--- src/rtl/mcycle_writeback.sv ---
// Queues completed multiply/divide results (with accumulate applied) and drains them into the
// register-file write port on cycles the main pipeline leaves free, flagging RAW hazards.
module mcycle_writeback #(
   parameter int width = 32,
   parameter int DEPTH = 2
) (
   input  logic             CLK,
   input  logic             Reset,
   input  logic             PushIn,
   input  logic [width-1:0] ResultHigh,
   input  logic [width-1:0] ResultLow,
   input  logic [width-1:0] AddSrc,
   input  logic             MCycleLong,
   input  logic [3:0]       MCycleWA3,
   input  logic [3:0]       MCycleWA5,
   input  logic             WBBusy,
   input  logic [3:0]       RA1,
   input  logic [3:0]       RA2,
   input  logic [3:0]       RA3,
   output logic             WE,
   output logic [3:0]       WA,
   output logic [width-1:0] WD,
   output logic             Full,
   output logic             Empty,
   output logic             Hazard,
   output logic             Overflow
);
   localparam int PW = $clog2(DEPTH);
   localparam int CW = $clog2(DEPTH + 1);

   typedef enum logic {LO, HI} beat_t;

   logic [3:0]         wa3_q  [DEPTH];
   logic [3:0]         wa5_q  [DEPTH];
   logic               long_q [DEPTH];
   logic [2*width-1:0] sum_q  [DEPTH];

   logic [PW-1:0]    wr_ptr, rd_ptr;
   logic [CW-1:0]    count;
   beat_t            beat;
   logic [3:0]       last_wa;
   logic [width-1:0] last_wd;

   logic [2*width-1:0] new_sum;
   logic               pop, push_ok;
   logic [3:0]         beat_wa;
   logic [width-1:0]   beat_wd;

   function automatic logic src_hit(input logic [3:0] d, input logic [3:0] a1,
                                    input logic [3:0] a2, input logic [3:0] a3);
      return (d == a1) || (d == a2) || (d == a3);
   endfunction

   // Short results only accumulate into the low word; the carry is discarded.
   assign new_sum = MCycleLong ? ({ResultHigh, ResultLow} + {{width{1'b0}}, AddSrc})
                               : {{width{1'b0}}, ResultLow + AddSrc};

   assign Empty   = (count == '0);
   assign Full    = (count == CW'(DEPTH));
   assign WE      = !Empty && !WBBusy;
   assign pop     = WE && (beat == HI || !long_q[rd_ptr]);
   assign push_ok = PushIn && (!Full || pop);

   assign beat_wa = (beat == HI) ? wa5_q[rd_ptr] : wa3_q[rd_ptr];
   assign beat_wd = (beat == HI) ? sum_q[rd_ptr][2*width-1:width] : sum_q[rd_ptr][width-1:0];
   assign WA      = Empty ? last_wa : beat_wa;
   assign WD      = Empty ? last_wd : beat_wd;

   always_comb begin
      logic [PW-1:0] idx;
      logic          lo_pend;
      Hazard = 1'b0;
      idx    = '0;
      lo_pend = 1'b0;
      // Destinations arriving this cycle stall decode immediately.
      if (PushIn)
         Hazard = src_hit(MCycleWA3, RA1, RA2, RA3) ||
                  (MCycleLong && src_hit(MCycleWA5, RA1, RA2, RA3));
      for (int k = 0; k < DEPTH; k++) begin
         idx     = rd_ptr + PW'(k);
         lo_pend = !(k == 0 && beat == HI);
         if (CW'(k) < count)
            if ((lo_pend && src_hit(wa3_q[idx], RA1, RA2, RA3)) ||
                (long_q[idx] && src_hit(wa5_q[idx], RA1, RA2, RA3)))
               Hazard = 1'b1;
      end
   end

   always_ff @(posedge CLK or posedge Reset) begin
      if (Reset) begin
         wr_ptr   <= '0;
         rd_ptr   <= '0;
         count    <= '0;
         beat     <= LO;
         Overflow <= 1'b0;
         last_wa  <= '0;
         last_wd  <= '0;
         for (int i = 0; i < DEPTH; i++) begin
            wa3_q[i]  <= '0;
            wa5_q[i]  <= '0;
            long_q[i] <= 1'b0;
            sum_q[i]  <= '0;
         end
      end else begin
         if (push_ok) begin
            wa3_q[wr_ptr]  <= MCycleWA3;
            wa5_q[wr_ptr]  <= MCycleWA5;
            long_q[wr_ptr] <= MCycleLong;
            sum_q[wr_ptr]  <= new_sum;
            wr_ptr         <= wr_ptr + 1'b1;
         end
         if (pop)
            rd_ptr <= rd_ptr + 1'b1;
         count <= count + CW'(push_ok) - CW'(pop);
         if (PushIn && !push_ok)
            Overflow <= 1'b1;
         if (WE) begin
            last_wa <= beat_wa;
            last_wd <= beat_wd;
            beat    <= (beat == LO && long_q[rd_ptr]) ? HI : LO;
         end
      end
   end
endmodule

--- config.mk ---
export PLATFORM = ihp-sg13g2
export DESIGN_NAME = mcycle_writeback
export DESIGN_NICKNAME = d
export VERILOG_FILES = /design/src/rtl/mcycle_writeback.sv
export SDC_FILE = /design/constraint.sdc
export NUM_CORES = 1
export LEC_CHECK = 0
export ABC_AREA = 0
export BUFFER_PORTS_ARGS = -buffer_cell sg13g2_buf_2
export CAP_MARGIN = 20
export CORE_ASPECT_RATIO = 1.1
export CORE_MARGIN = 24
export CORE_UTILIZATION = 54
export CTS_CLUSTER_DIAMETER = 120
export DETAILED_ROUTE_END_ITERATION = 16
export PLACE_DENSITY = 0.79
export SLEW_MARGIN = 20
export SYNTH_ARGS = -nofsm -noshare
export SYNTH_HDL_FRONTEND = slang
export SYNTH_SLANG_ARGS = --single-unit
--- constraint.sdc ---
create_clock -name CLK -period 5.2 [get_ports CLK]
set_clock_uncertainty 0.15 [all_clocks]
set_input_delay 1.56 -clock CLK [delete_from_list [all_inputs] [get_ports CLK]]
set_output_delay 1.56 -clock CLK [all_outputs]
set_load 0.005 [all_outputs]
==> reports/qor.txt, run 1 <==
Status - complete, but fails checks
Failing checks - fanout limit
Crit path max fanout - 6
Starting DRT DRC Count - 557
Unrepaired setup endpoints after global routing - no
Setup crit end - Hazard
IO Pins - 162
CTS tree - done
Worst endpoint required time - 3.49 ns
GRT Total Usage - 9.854%
Setup crit end kind - primary output
# setup viols final - 0
Layout net count - 1581
Clock sink count - 188
Relative slew slack - 82.10%
Core footprint - 39820 um^2
Post-CTS setup buffer count - 0
Post-synthesis sequential area ratio - 42.08%
Final WL - 46.44 mm
FF-to-FF End - sum_q[50]$_DFFE_PP0P_
DIE WIDTH - 240.0 um
First-pass detailed-route iteration total - 4
Fmax - 237.1 MHz
Synth area leader - dfrbpq_1
Clock root buffer - buf_8
Tap cells - 0
Max_cap viols - 0
LEAKAGE - 1.116 uW
Post-Syn Area - 21890 um^2
Starting density of the core - 54.97%
Cells after DPL - 1409
Reg-to-reg slack, setup - 2.34 ns
FF+latch count, synth - 188
Clock Path Buffers - 3
Largest net degree at the start of global routing - 17
Final non-filler cell total - 1462
Type of the tightest min-delay check - reg -> reg
CP arrival - 2.51 ns
Hold path cells - 2
# hold bufs at CTS - 0
Post-DRT Antenna Nets - 0
Diodes inserted - 0
Syn Nets - 1368
Min cycle time layout - 4.217 ns
Area contributors post-synth - dfrbpq_1, mux2_1, xnor2_1
Clock latency on the worst-skew pair - 0.37 ns
Max-fanout violation count - 1
H-tree Lvls - 5
CTS buffer count - 49
Startpoint Class - input pin
DP Worst Slack - 0.9969 ns
Syn Inst Count - 1247
Final period utilization - 81.10%
Reg2Reg Depth - 14
GP Congestion - 0.5519
Kind of critical path - in -> out
Total die area - 62190 um^2
Pwr per Cell Area - 278.5 nW/um^2
Unique masters post-synth - 34
Worst R2R Start - count[1]$_DFF_PP0_
DIE HEIGHT - 259.2 um
DP HPWL - 36.97 mm
Final Hold Fails - 0
Layout area overhead - 12.61%
Num rows - 55
Synth top area share - 42.08%
Vias/cell - 6.622
Final slew viol count - 0
Synthesis Warnings - 1
Final worst slack - 0.9827 ns
Hold_ws - 0.1352 ns
First-pass GRT wire length - 71.54 mm
Vias in the first global route - 10215
Post-route DRC violation count - 0
Initial antenna violation count - 0
Peak supply drop - 3311 uV
Fill cells - 1990
Post-DR wirelength/cell - 31.76 um
Setup TNS - 0 ns
Port Buffers - 161
Via count - 9681
Share of cells above drive strength 1 - 16.28%
CP startpoint - RA3[2]
Post-CTS sizing - 0
Worst slew pin tran - 0.4489 ns
Clk pin slew, worst setup/hold paths - 0.03 ns
Post-synthesis area per instance - 17.55 um^2
Total gr overflow - 0
==> cell usage after synthesis (all sizes together) <==
library cell,number
a21o,13
a21oi,78
a221oi,9
a22oi,13
and2,18
and3,2
and4,8
buf,108
dfrbpq,188
inv,30
mux2,136
mux4,33
nand2,121
nand2b,10
nand3,56
nand3b,9
nand4,26
nor2,65
nor2b,10
nor3,14
nor4,5
o21ai,117
or2,14
or4,1
xnor2,135
xor2,28
==> final cells by class <==
cell class	count	area, um^2	share of cell area, %
Clock buffer	49	1504	6.102
Clock inverter	4	21.77	0.08833
Inverter	30	163.3	0.6625
Multi-Input combinational cell	921	11490	46.63
Sequential cell	188	9210	37.36
Timing Repair Buffer	270	2255	9.150
==> critical path, stage by stage <==
cell and delay, ns:
buf_2 0.12, xor2_1 0.15, nor4_1 0.06, nor2_1 0.12, a22oi_1 0.11, o21ai_1 0.11, o21ai_1 0.07, a21o_1 0.12
buf_2 0.08
==> power breakdown <==
group	switching (uW)	total (uW)	internal, uW
clock network	452	1370	915
logic	1090	2320	1240
registers	262	3170	2910
==> metal layers <==
| layer | part of all wire, % | routed length [um] | up-vias | track usage, % |
|---|---|---|---|---|
| Metal5 | 0.0065 | 3 | - | 0 |
| Metal2 | 53 | 24520 | 4501 | 25.00 |
| Metal4 | 3.2 | 1504 | 2 | 0.3622 |
| Metal3 | 44 | 20410 | 231 | 15.22 |
| Metal1 | - | - | 4947 | - |
==> logic make-up (layout without fill, tap and decap cells) <==
family | Yosys count | after routing | synth area share [%]
buffers and inverters | 138 | 353 | 5.413
xor gates and xnor gates | 163 | 163 | 10.81
AOI/OAI and AO/OA | 230 | 230 | 10.65
DFF | 188 | 188 | 42.08
muxes | 169 | 169 | 17.02
and+or+nand+nor | 359 | 359 | 14.03
==> worst min-delay path by stage <==
stage | startpoint | endpoint | slack [ns]
6_report | sum_q[88]$_DFFE_PP0P_ | sum_q[88]$_DFFE_PP0P_ | 0.14
5_1_grt | sum_q[88]$_DFFE_PP0P_ | sum_q[88]$_DFFE_PP0P_ | 0.14
4_1_cts | sum_q[53]$_DFFE_PP0P_ | sum_q[53]$_DFFE_PP0P_ | 0.13
3_5_place_dp | sum_q[53]$_DFFE_PP0P_ | sum_q[53]$_DFFE_PP0P_ | 0.13
3_3_place_gp | sum_q[76]$_DFFE_PP0P_ | sum_q[76]$_DFFE_PP0P_ | 0.12
2_1_floorplan | sum_q[100]$_DFFE_PP0P_ | sum_q[100]$_DFFE_PP0P_ | 0.11
==> layout by cell type, fill, tap and decap left out, drive strengths merged, types with 8 or more instances in the layout <==
master | Yosys | final
inv | 30 | 34
dfrbpq | 188 | 188
a21o | 13 | 13
xor2 | 28 | 28
xnor2 | 135 | 135
o21ai | 117 | 117
mux2 | 136 | 136
nor2b | 10 | 10
and2 | 18 | 18
nand3b | 9 | 9
or2 | 14 | 14
nand3 | 56 | 56
nand4 | 26 | 26
buf | 108 | 319
nand2b | 10 | 10
a221oi | 9 | 9
a22oi | 13 | 13
nand2 | 121 | 121
a21oi | 78 | 78
nor2 | 65 | 65
and4 | 8 | 8
mux4 | 33 | 33
nor3 | 14 | 14
==> flip-flops by register name (all words and copies together), names as in the netlist <==
name and count:
long_q 2, last_wd 32, last_wa 4, wa5_q 8
count 2, Overflow 1, beat 1, sum_q 128
wa3_q 8, rd_ptr 1, wr_ptr 1
==> through the flow <==
step / util (%) / total power, uW / area (um^2)
2_1_floorplan: - / 4768 / 21890
3_3_place_gp: 58.07 / 5431 / 23120
3_5_place_dp: 58.07 / 5508 / 23120
4_1_cts: 61.90 / 6889 / 24650
5_1_grt: 61.90 / 7204 / 24650
6_report: 61.90 / 6865 / 24650
No activity file was read; power rests on OpenSTA's default activity.
==> run 2: changes to the inputs <==
--- a/config.mk
+++ b/config.mk
@@ -10,10 +10,10 @@
 export CAP_MARGIN = 20
 export CORE_ASPECT_RATIO = 1.1
 export CORE_MARGIN = 24
-export CORE_UTILIZATION = 54
+export CORE_UTILIZATION = 59
 export CTS_CLUSTER_DIAMETER = 120
 export DETAILED_ROUTE_END_ITERATION = 16
-export PLACE_DENSITY = 0.79
+export PLACE_DENSITY = 0.82
 export SLEW_MARGIN = 20
 export SYNTH_ARGS = -nofsm -noshare
 export SYNTH_HDL_FRONTEND = slang
==> constraint.sdc (replaced) <==
create_clock -name CLK -period 4.18 [get_ports CLK]
set_clock_uncertainty 0.15 [all_clocks]
set_input_delay 1.254 -clock CLK [delete_from_list [all_inputs] [get_ports CLK]]
set_output_delay 1.254 -clock CLK [all_outputs]
set_load 0.005 [all_outputs]
==> run 2 against run 1 <==
The run still ends with fanout limit unresolved. Routed wire length fell by 0.52%. Die area fell by 6.9%. Sequential share of layout area fell by 0.20 points. Register-to-register slack got worse by 0.63 ns. Flip-flop and latch count did not move. Global-route usage rose by 0.60 points. First-iteration DRC count rose by 11%. Combinational power rose by 26%. Core utilization rose by 6.9 points. Highest routed layer unchanged.
==> reports/qor.txt, run 2 (synthesis gave the netlist of run 1 again) <==
Status - complete, but fails checks (unchanged)
Failing checks - fanout limit (unchanged)
Max reg flops - 128 (unchanged)
Starting density of the core - 60.73% (was 54.97%)
Clk pin slew, worst setup/hold paths - 0.03 ns (about the same)
Port Buffers - 161 (unchanged)
Final slew viol count - 0 (unchanged)
Clock sink count - 188 (unchanged)
Final period utilization - 87.55%
Max-fanout violation count - 1 (unchanged)
Fmax - 273.2 MHz
Worst endpoint required time - 4.27 ns (was 3.49 ns)
# hold bufs at CTS - 0 (unchanged)
Pwr per Cell Area - 345.9 nW/um^2 (was 278.5 nW/um^2)
DP HPWL - 36.89 mm (was 36.97 mm)
CTS buffer count - 49 (unchanged)
Clock root buffer - buf_8 (unchanged)
Worst path max stage delay - 0.36 ns (was 0.15 ns)
Startpoint Class - input pin (unchanged)
Most common cell on crit path - o21ai_1
Worst slew pin tran - 0.4012 ns (was 0.4489 ns)
Reg2Reg Depth - 11 (was 14)
Share of cells above drive strength 1 - 16.70% (was 16.28%)
# setup viols final - 0 (unchanged)
H-tree Lvls - 5 (unchanged)
P_int - 6309 uW (was 5065 uW)
Total chip power - 8571 uW (was 6865 uW)
Total gr overflow - 0 (unchanged)
CP arrival - 3.75 ns (was 2.51 ns)
Num rows - 52 (was 55)
Hold Path Origin - sum_q[106]$_DFFE_PP0P_ (was sum_q[88]$_DFFE_PP0P_)
FF-to-FF End - sum_q[17]$_DFFE_PP0P_ (was sum_q[50]$_DFFE_PP0P_)
Clock Path Buffers - 3 (unchanged)
Reg power frac - 46.1% (was 46.2%)
Post-CTS sizing - 0 (unchanged)
Post-CTS setup buffer count - 0 (unchanged)
Vias in the first global route - 10104 (was 10215)
Starting DRT DRC Count - 618 (was 557)
Setup crit end - sum_q[114]$_DFFE_PP0P_ (was Hazard)
Post-route DRC violation count - 0 (unchanged)
Relative slew slack - 84.00% (was 82.10%)
Vias/cell - 6.608 (was 6.622)
Largest net degree at the start of global routing - 17 (unchanged)
Via count - 9734 (was 9681)
Top flop regs - sum_q x128, last_wd x32 (unchanged)
IO Pins - 162 (unchanged)
Min cycle time layout - 3.660 ns
Diodes inserted - 0 (unchanged)
Switching share of power - 26.38% (was 26.20%)
Worst path slowest cell - o21ai_1 (was xor2_1)
Cells after DPL - 1420 (was 1409)
First-pass GRT wire length - 71.07 mm (was 71.54 mm)
Final Hold Fails - 0 (unchanged)
Layout net count - 1592 (was 1581)
Initial antenna violation count - 0 (unchanged)
First-pass detailed-route iteration total - 5 (was 4)
Reg-to-reg slack, setup - 1.71 ns (was 2.34 ns)
Setup TNS - 0 ns (unchanged)
Hold path cells - 2 (unchanged)
GP Congestion - 0.5479 (was 0.5519)
Unrepaired setup endpoints after global routing - no (unchanged)
Final non-filler cell total - 1473 (was 1462)
LEAKAGE - 0.8852 uW (was 1.116 uW)
Switching pwr - 2261 uW (was 1799 uW)
Crit path max fanout - 8 (was 6)
Kind of critical path - in -> reg (was in -> out)
Post-DR wirelength/cell - 31.36 um (was 31.76 um)
Type of the tightest min-delay check - reg -> reg (unchanged)
Final WL - 46.20 mm (was 46.44 mm)
Max_cap viols - 0 (unchanged)
Post-DRT Antenna Nets - 0 (unchanged)
Setup crit end kind - flip-flop (was primary output)
Core footprint - 36040 um^2 (was 39820 um^2)
DIE HEIGHT - 250.0 um (was 259.2 um)
CTS tree - done (unchanged)
Most common cell after layout, fill and taps aside - dfrbpq_1 (unchanged)
Worst R2R Start - rd_ptr$_DFFE_PP0P_ (was count[1]$_DFF_PP0_)
Fill cells - 1651 (was 1990)
Clock latency on the worst-skew pair - 0.38 ns (was 0.37 ns)
CP startpoint - ResultLow[0] (was RA3[2])
GRT Total Usage - 10.45% (was 9.854%)
Layout area overhead - 13.22% (was 12.61%)
Tap cells - 0 (unchanged)
DIE WIDTH - 231.7 um (was 240.0 um)
Area of the multi-input gates - 11490 um^2 (unchanged)
Total die area - 57920 um^2 (was 62190 um^2)
Crit-path cells - buf_2 -> a21oi_2 -> o21ai_1 -> a221oi_1 -> buf_1 -> a21oi_2 -> o21ai_1 -> a21oi_2 -> o21ai_1 -> buf_8 -> buf_4 -> buf_1 -> a21oi_1 -> xnor2_1 -> o21ai_1 (was buf_2 -> xor2_1 -> nor4_1 -> nor2_1 -> a22oi_1 -> o21ai_1 -> o21ai_1 -> a21o_1 -> buf_2)
Logic pwr share - 34.2% (was 33.8%)
Area taken by flip-flops and latches - 9210 um^2 (unchanged)
Reg with most FFs - sum_q (unchanged)
Most frequent cells in the layout - dfrbpq_1, buf_2, mux2_1 (unchanged)
Peak supply drop - 6323 uV (was 3311 uV)
Clk pwr share - 19.7% (was 19.9%)
run 2: final cells by class:
cell class	count	share of cell area, %
clock inverters	4	0.08785
clock buffers	49	6.069
inverters	30	0.6662
multi-input cells	921	46.38
repair buffers	281	9.635
flip-flops and latches	188	37.16
run 2: power by group through the flow:
stage	Combinational [uW]	Sequential, uW	Clock [uW]
after floorplan	2070	3840	0
after global placement	2840	3930	0
after detailed placement	2920	3960	0
after CTS	2950	3950	1700
after global routing	3200	4010	1780
final	2930	3950	1690
run 2: worst min-delay path by stage:
stage | slack, ns | end
3_3_place_gp | 0.12 | sum_q[23]$_DFFE_PP0P_
3_5_place_dp | 0.13 | sum_q[80]$_DFFE_PP0P_
2_1_floorplan | 0.11 | sum_q[100]$_DFFE_PP0P_
6_report | 0.13 | sum_q[106]$_DFFE_PP0P_
5_1_grt | 0.15 | sum_q[36]$_DFFE_PP0P_
4_1_cts | 0.13 | sum_q[55]$_DFFE_PP0P_
run 2: per-layer routing:
metal   GRT usage, %  vias up  wire [um]
Metal5             0        -         24
Metal4       0.02276        6       1387
Metal1             -     4971          -
Metal3         16.39      231      20430
Metal2         26.56     4526      24360
run 2: worst max-delay path: cells and delay by family:
family	cells	cell delay, ns
xor+xnor	1	0.13
compound gates	9	1.55
buf+inv	5	0.83
run 2: metrics by stage:
step	utilization, %	setup slack (ns)	instance area, um^2	hold WS [ns]
after global routing	68.76	0.3406	24780	0.1474
final	68.76	0.5203	24780	0.1338
after floorplan	-	0.7720	21890	0.1122
after CTS	68.76	0.5491	24780	0.1339
after detailed placement	64.53	0.1584	23260	0.1262
after global placement	64.51	0.4825	23250	0.1223
==> run 3: changes to the inputs <==
--- a/config.mk
+++ b/config.mk
@@ -13,7 +13,7 @@
 export CORE_UTILIZATION = 59
 export CTS_CLUSTER_DIAMETER = 120
 export DETAILED_ROUTE_END_ITERATION = 16
-export PLACE_DENSITY = 0.82
+export PLACE_DENSITY_LB_ADDON = 0.08
 export SLEW_MARGIN = 20
 export SYNTH_ARGS = -nofsm -noshare
 export SYNTH_HDL_FRONTEND = slang
==> run 3 against run 2 <==
The run still ends with fanout limit unresolved. Die area did not move. Final area fell by 0.26%. Critical path depth fell by 6. Worst hold slack got worse by 0.0034 ns. First-iteration DRC count fell by 17%. Worst setup slack improved by 0.074 ns. Routed wire length fell by 3.7%. Via count fell by 1.3%. Flip-flop and latch count did not move. Non-clock buffer count fell by 3. Total power fell by 0.80%. Register-to-register slack got worse by 0.43 ns. Highest routed layer is now Metal4.
==> reports/qor.txt, run 3 (synthesis gave the netlist of run 1 again) <==
Max_cap viols - 0 (unchanged)
Final Hold Fails - 0 (unchanged)
Worst endpoint required time - 2.78 ns (was 4.27 ns)
Failing checks - fanout limit (unchanged)
Num rows - 52 (unchanged)
Setup crit end kind - primary output (was flip-flop)
DIE HEIGHT - 250.0 um (unchanged)
FF-to-FF End - sum_q[17]$_DFFE_PP0P_ (unchanged)
Bufs and invs on worst path - 2 (was 5)
Reg2Reg Depth - 13 (was 11)
Reg power frac - 46.5% (was 46.1%)
Placed Area - 23190 um^2 (was 23260 um^2)
Area of the multi-input gates - 11490 um^2 (unchanged)
Worst Hold End - Overflow$_DFFE_PP0P_ (was sum_q[106]$_DFFE_PP0P_)
Vias in the first global route - 10076 (was 10104)
Clock root buffer - buf_8 (unchanged)
Area taken by flip-flops and latches - 9210 um^2 (unchanged)
Final slew viol count - 0 (unchanged)
Finished Cell Area - 24720 um^2 (was 24780 um^2)
Hold Path Origin - Overflow$_DFFE_PP0P_ (was sum_q[106]$_DFFE_PP0P_)
# setup viols final - 0 (unchanged)
CP arrival - 2.18 ns (was 3.75 ns)
Post-DR wirelength/cell - 30.25 um (was 31.36 um)
Kind of critical path - in -> out (was in -> reg)
GRT Total Usage - 10.11% (was 10.45%)
Largest net degree at the start of global routing - 17 (unchanged)
Peak supply drop - 4973 uV (was 6323 uV)
Hold path cells - 1 (was 2)
CTS tree - done (unchanged)
Total chip power - 8503 uW (was 8571 uW)
Post-CTS setup buffer count - 0 (unchanged)
Family with the most delay on the worst path - compound AO/OA/AOI/OAI gates (unchanged)
Post-CTS sizing - 0 (unchanged)
Worst path max stage delay - 0.20 ns (was 0.36 ns)
Crit-path cells - buf_2 -> xor2_1 -> nor4_1 -> nor2_1 -> a22oi_1 -> o21ai_1 -> o21ai_1 -> a21o_1 -> buf_2 (was buf_2 -> a21oi_2 -> o21ai_1 -> a221oi_1 -> buf_1 -> a21oi_2 -> o21ai_1 -> a21oi_2 -> o21ai_1 -> buf_8 -> buf_4 -> buf_1 -> a21oi_1 -> xnor2_1 -> o21ai_1)
GP Congestion - 0.5449 (was 0.5479)
Fill cells - 1711 (was 1651)
Most common cell after layout, fill and taps aside - dfrbpq_1 (unchanged)
P_int - 6307 uW (was 6309 uW)
Cells after DPL - 1417 (was 1420)
Final period utilization - 85.79% (was 87.55%)
Diodes inserted - 0 (unchanged)
Switching share of power - 25.81% (was 26.38%)
Port Buffers - 161 (unchanged)
First-pass GRT wire length - 68.83 mm (was 71.07 mm)
IO Pins - 162 (unchanged)
Final core utilization - 68.58% (was 68.76%)
Layout net count - 1589 (was 1592)
Min cycle time layout - 3.586 ns (was 3.660 ns)
Tap cells - 0 (unchanged)
First-pass detailed-route iteration total - 4 (was 5)
Pwr per Cell Area - 344.0 nW/um^2 (was 345.9 nW/um^2)
Switching pwr - 2195 uW (was 2261 uW)
Total die area - 57920 um^2 (unchanged)
Max reg flops - 128 (unchanged)
Vias/cell - 6.537 (was 6.608)
Layout area overhead - 12.92% (was 13.22%)
Clk pin slew, worst setup/hold paths - 0.03 ns (about the same)
Clock Path Buffers - 3 (unchanged)
LEAKAGE - 0.8732 uW (was 0.8852 uW)
Logic pwr share - 33.6% (was 34.2%)
DP HPWL - 35.48 mm (was 36.89 mm)
Starting density of the core - 60.73% (unchanged)
Worst slew pin tran - 0.4364 ns (was 0.4012 ns)
Worst R2R Start - rd_ptr$_DFFE_PP0P_ (unchanged)
Max-fanout violation count - 1 (unchanged)
Setup TNS - 0 ns (unchanged)
Share of cells above drive strength 1 - 16.39% (was 16.70%)
Clk pwr share - 19.9% (was 19.7%)
Startpoint Class - input pin (unchanged)
Unrepaired setup endpoints after global routing - no (unchanged)
Status - complete, but fails checks (unchanged)
Total gr overflow - 0 (unchanged)
Post-DRT Antenna Nets - 0 (unchanged)
Post-route DRC violation count - 0 (unchanged)
Core footprint - 36040 um^2 (unchanged)
Most frequent cells in the layout - dfrbpq_1, buf_2, mux2_1 (unchanged)
Type of the tightest min-delay check - reg -> reg (unchanged)
Relative slew slack - 82.60% (was 84.00%)
DIE WIDTH - 231.7 um (unchanged)
Starting DRT DRC Count - 512 (was 618)
Clock latency on the worst-skew pair - 0.37 ns (was 0.38 ns)
Final non-filler cell total - 1470 (was 1473)
Reg with most FFs - sum_q (unchanged)
Initial antenna violation count - 0 (unchanged)
Final WL - 44.47 mm (was 46.20 mm)
Clock sink count - 188 (unchanged)
CTS buffer count - 49 (unchanged)
# hold bufs at CTS - 0 (unchanged)
Top flop regs - sum_q x128, last_wd x32 (unchanged)
Reg-to-reg slack, setup - 1.28 ns (was 1.71 ns)
Crit path max fanout - 6 (was 8)
H-tree Lvls - 5 (unchanged)
Fmax - 278.9 MHz (was 273.2 MHz)
Worst path slowest cell - nor4_1 (was o21ai_1)
Via count - 9609 (was 9734)
-- run 3: cell types whose count changed in the layout (fill, tap and decap cells not counted) --
cell	delta
buf_8	-2
buf_2	-2
buf_1	+2
buf_4	-1
-- run 3: worst reg2reg max path, stage by stage, from the launching register on --
cell      delay (ns)
dfrbpq_1        0.26
buf_1           0.23
buf_1           0.23
mux2_1          0.21
inv_1           0.05
o21ai_1         0.35
inv_1           0.09
o21ai_1         0.24
nor2_1          0.11
buf_1           0.17
buf_1           0.16
buf_1           0.20
buf_1           0.20
mux2_1          0.16
-- run 3: power by group through the flow --
stage / logic (uW) / registers, uW / clock network, uW
2_1_floorplan: 2070 / 3840 / 0
3_3_place_gp: 2820 / 3950 / 0
3_5_place_dp: 2870 / 3970 / 0
4_1_cts: 2890 / 3950 / 1700
5_1_grt: 3150 / 4020 / 1770
6_report: 2860 / 3950 / 1690
-- run 3: worst max-delay path by stage --
| stage | start | endpoint | slack, ns | cells after the start |
|---|---|---|---|---|
| after floorplan | RA3[3] | Hazard | 0.77 | 8 |
| after global placement | ResultLow[0] | sum_q[116]$_DFFE_PP0P_ | 0.42 | 13 |
| after detailed placement | ResultLow[0] | sum_q[116]$_DFFE_PP0P_ | 0.34 | 13 |
| after CTS | RA1[0] | Hazard | 0.61 | 9 |
| after global routing | rd_ptr$_DFFE_PP0P_ | Hazard | 0.44 | 11 |
| final | RA1[0] | Hazard | 0.59 | 9 |
-- run 3: layout make-up --
| cell class | instances | area share (%) |
|---|---|---|
| multi-input combinational | 921 | 46.50 |
| timing repair buffer | 278 | 9.396 |
| inverter | 30 | 0.6680 |
| clock inverter | 4 | 0.08809 |
| sequential | 188 | 37.26 |
| clock buffer | 49 | 6.085 |
-- run 3: metrics by stage --
stage | setup WS [ns] | hold slack (ns)
after global placement | 0.4171 | 0.1215
final | 0.5939 | 0.1303
after floorplan | 0.7720 | 0.1122
after detailed placement | 0.3442 | 0.1255
after global routing | 0.4381 | 0.1437
after CTS | 0.6110 | 0.1328
-- run 3: metal layers --
metal | global-route usage (%) | wire, um | up-vias
Metal5 | 0 | 0 | -
Metal4 | 0.1062 | 1000 | 0
Metal3 | 15.99 | 19790 | 161
Metal2 | 25.43 | 23680 | 4482
Metal1 | - | - | 4966
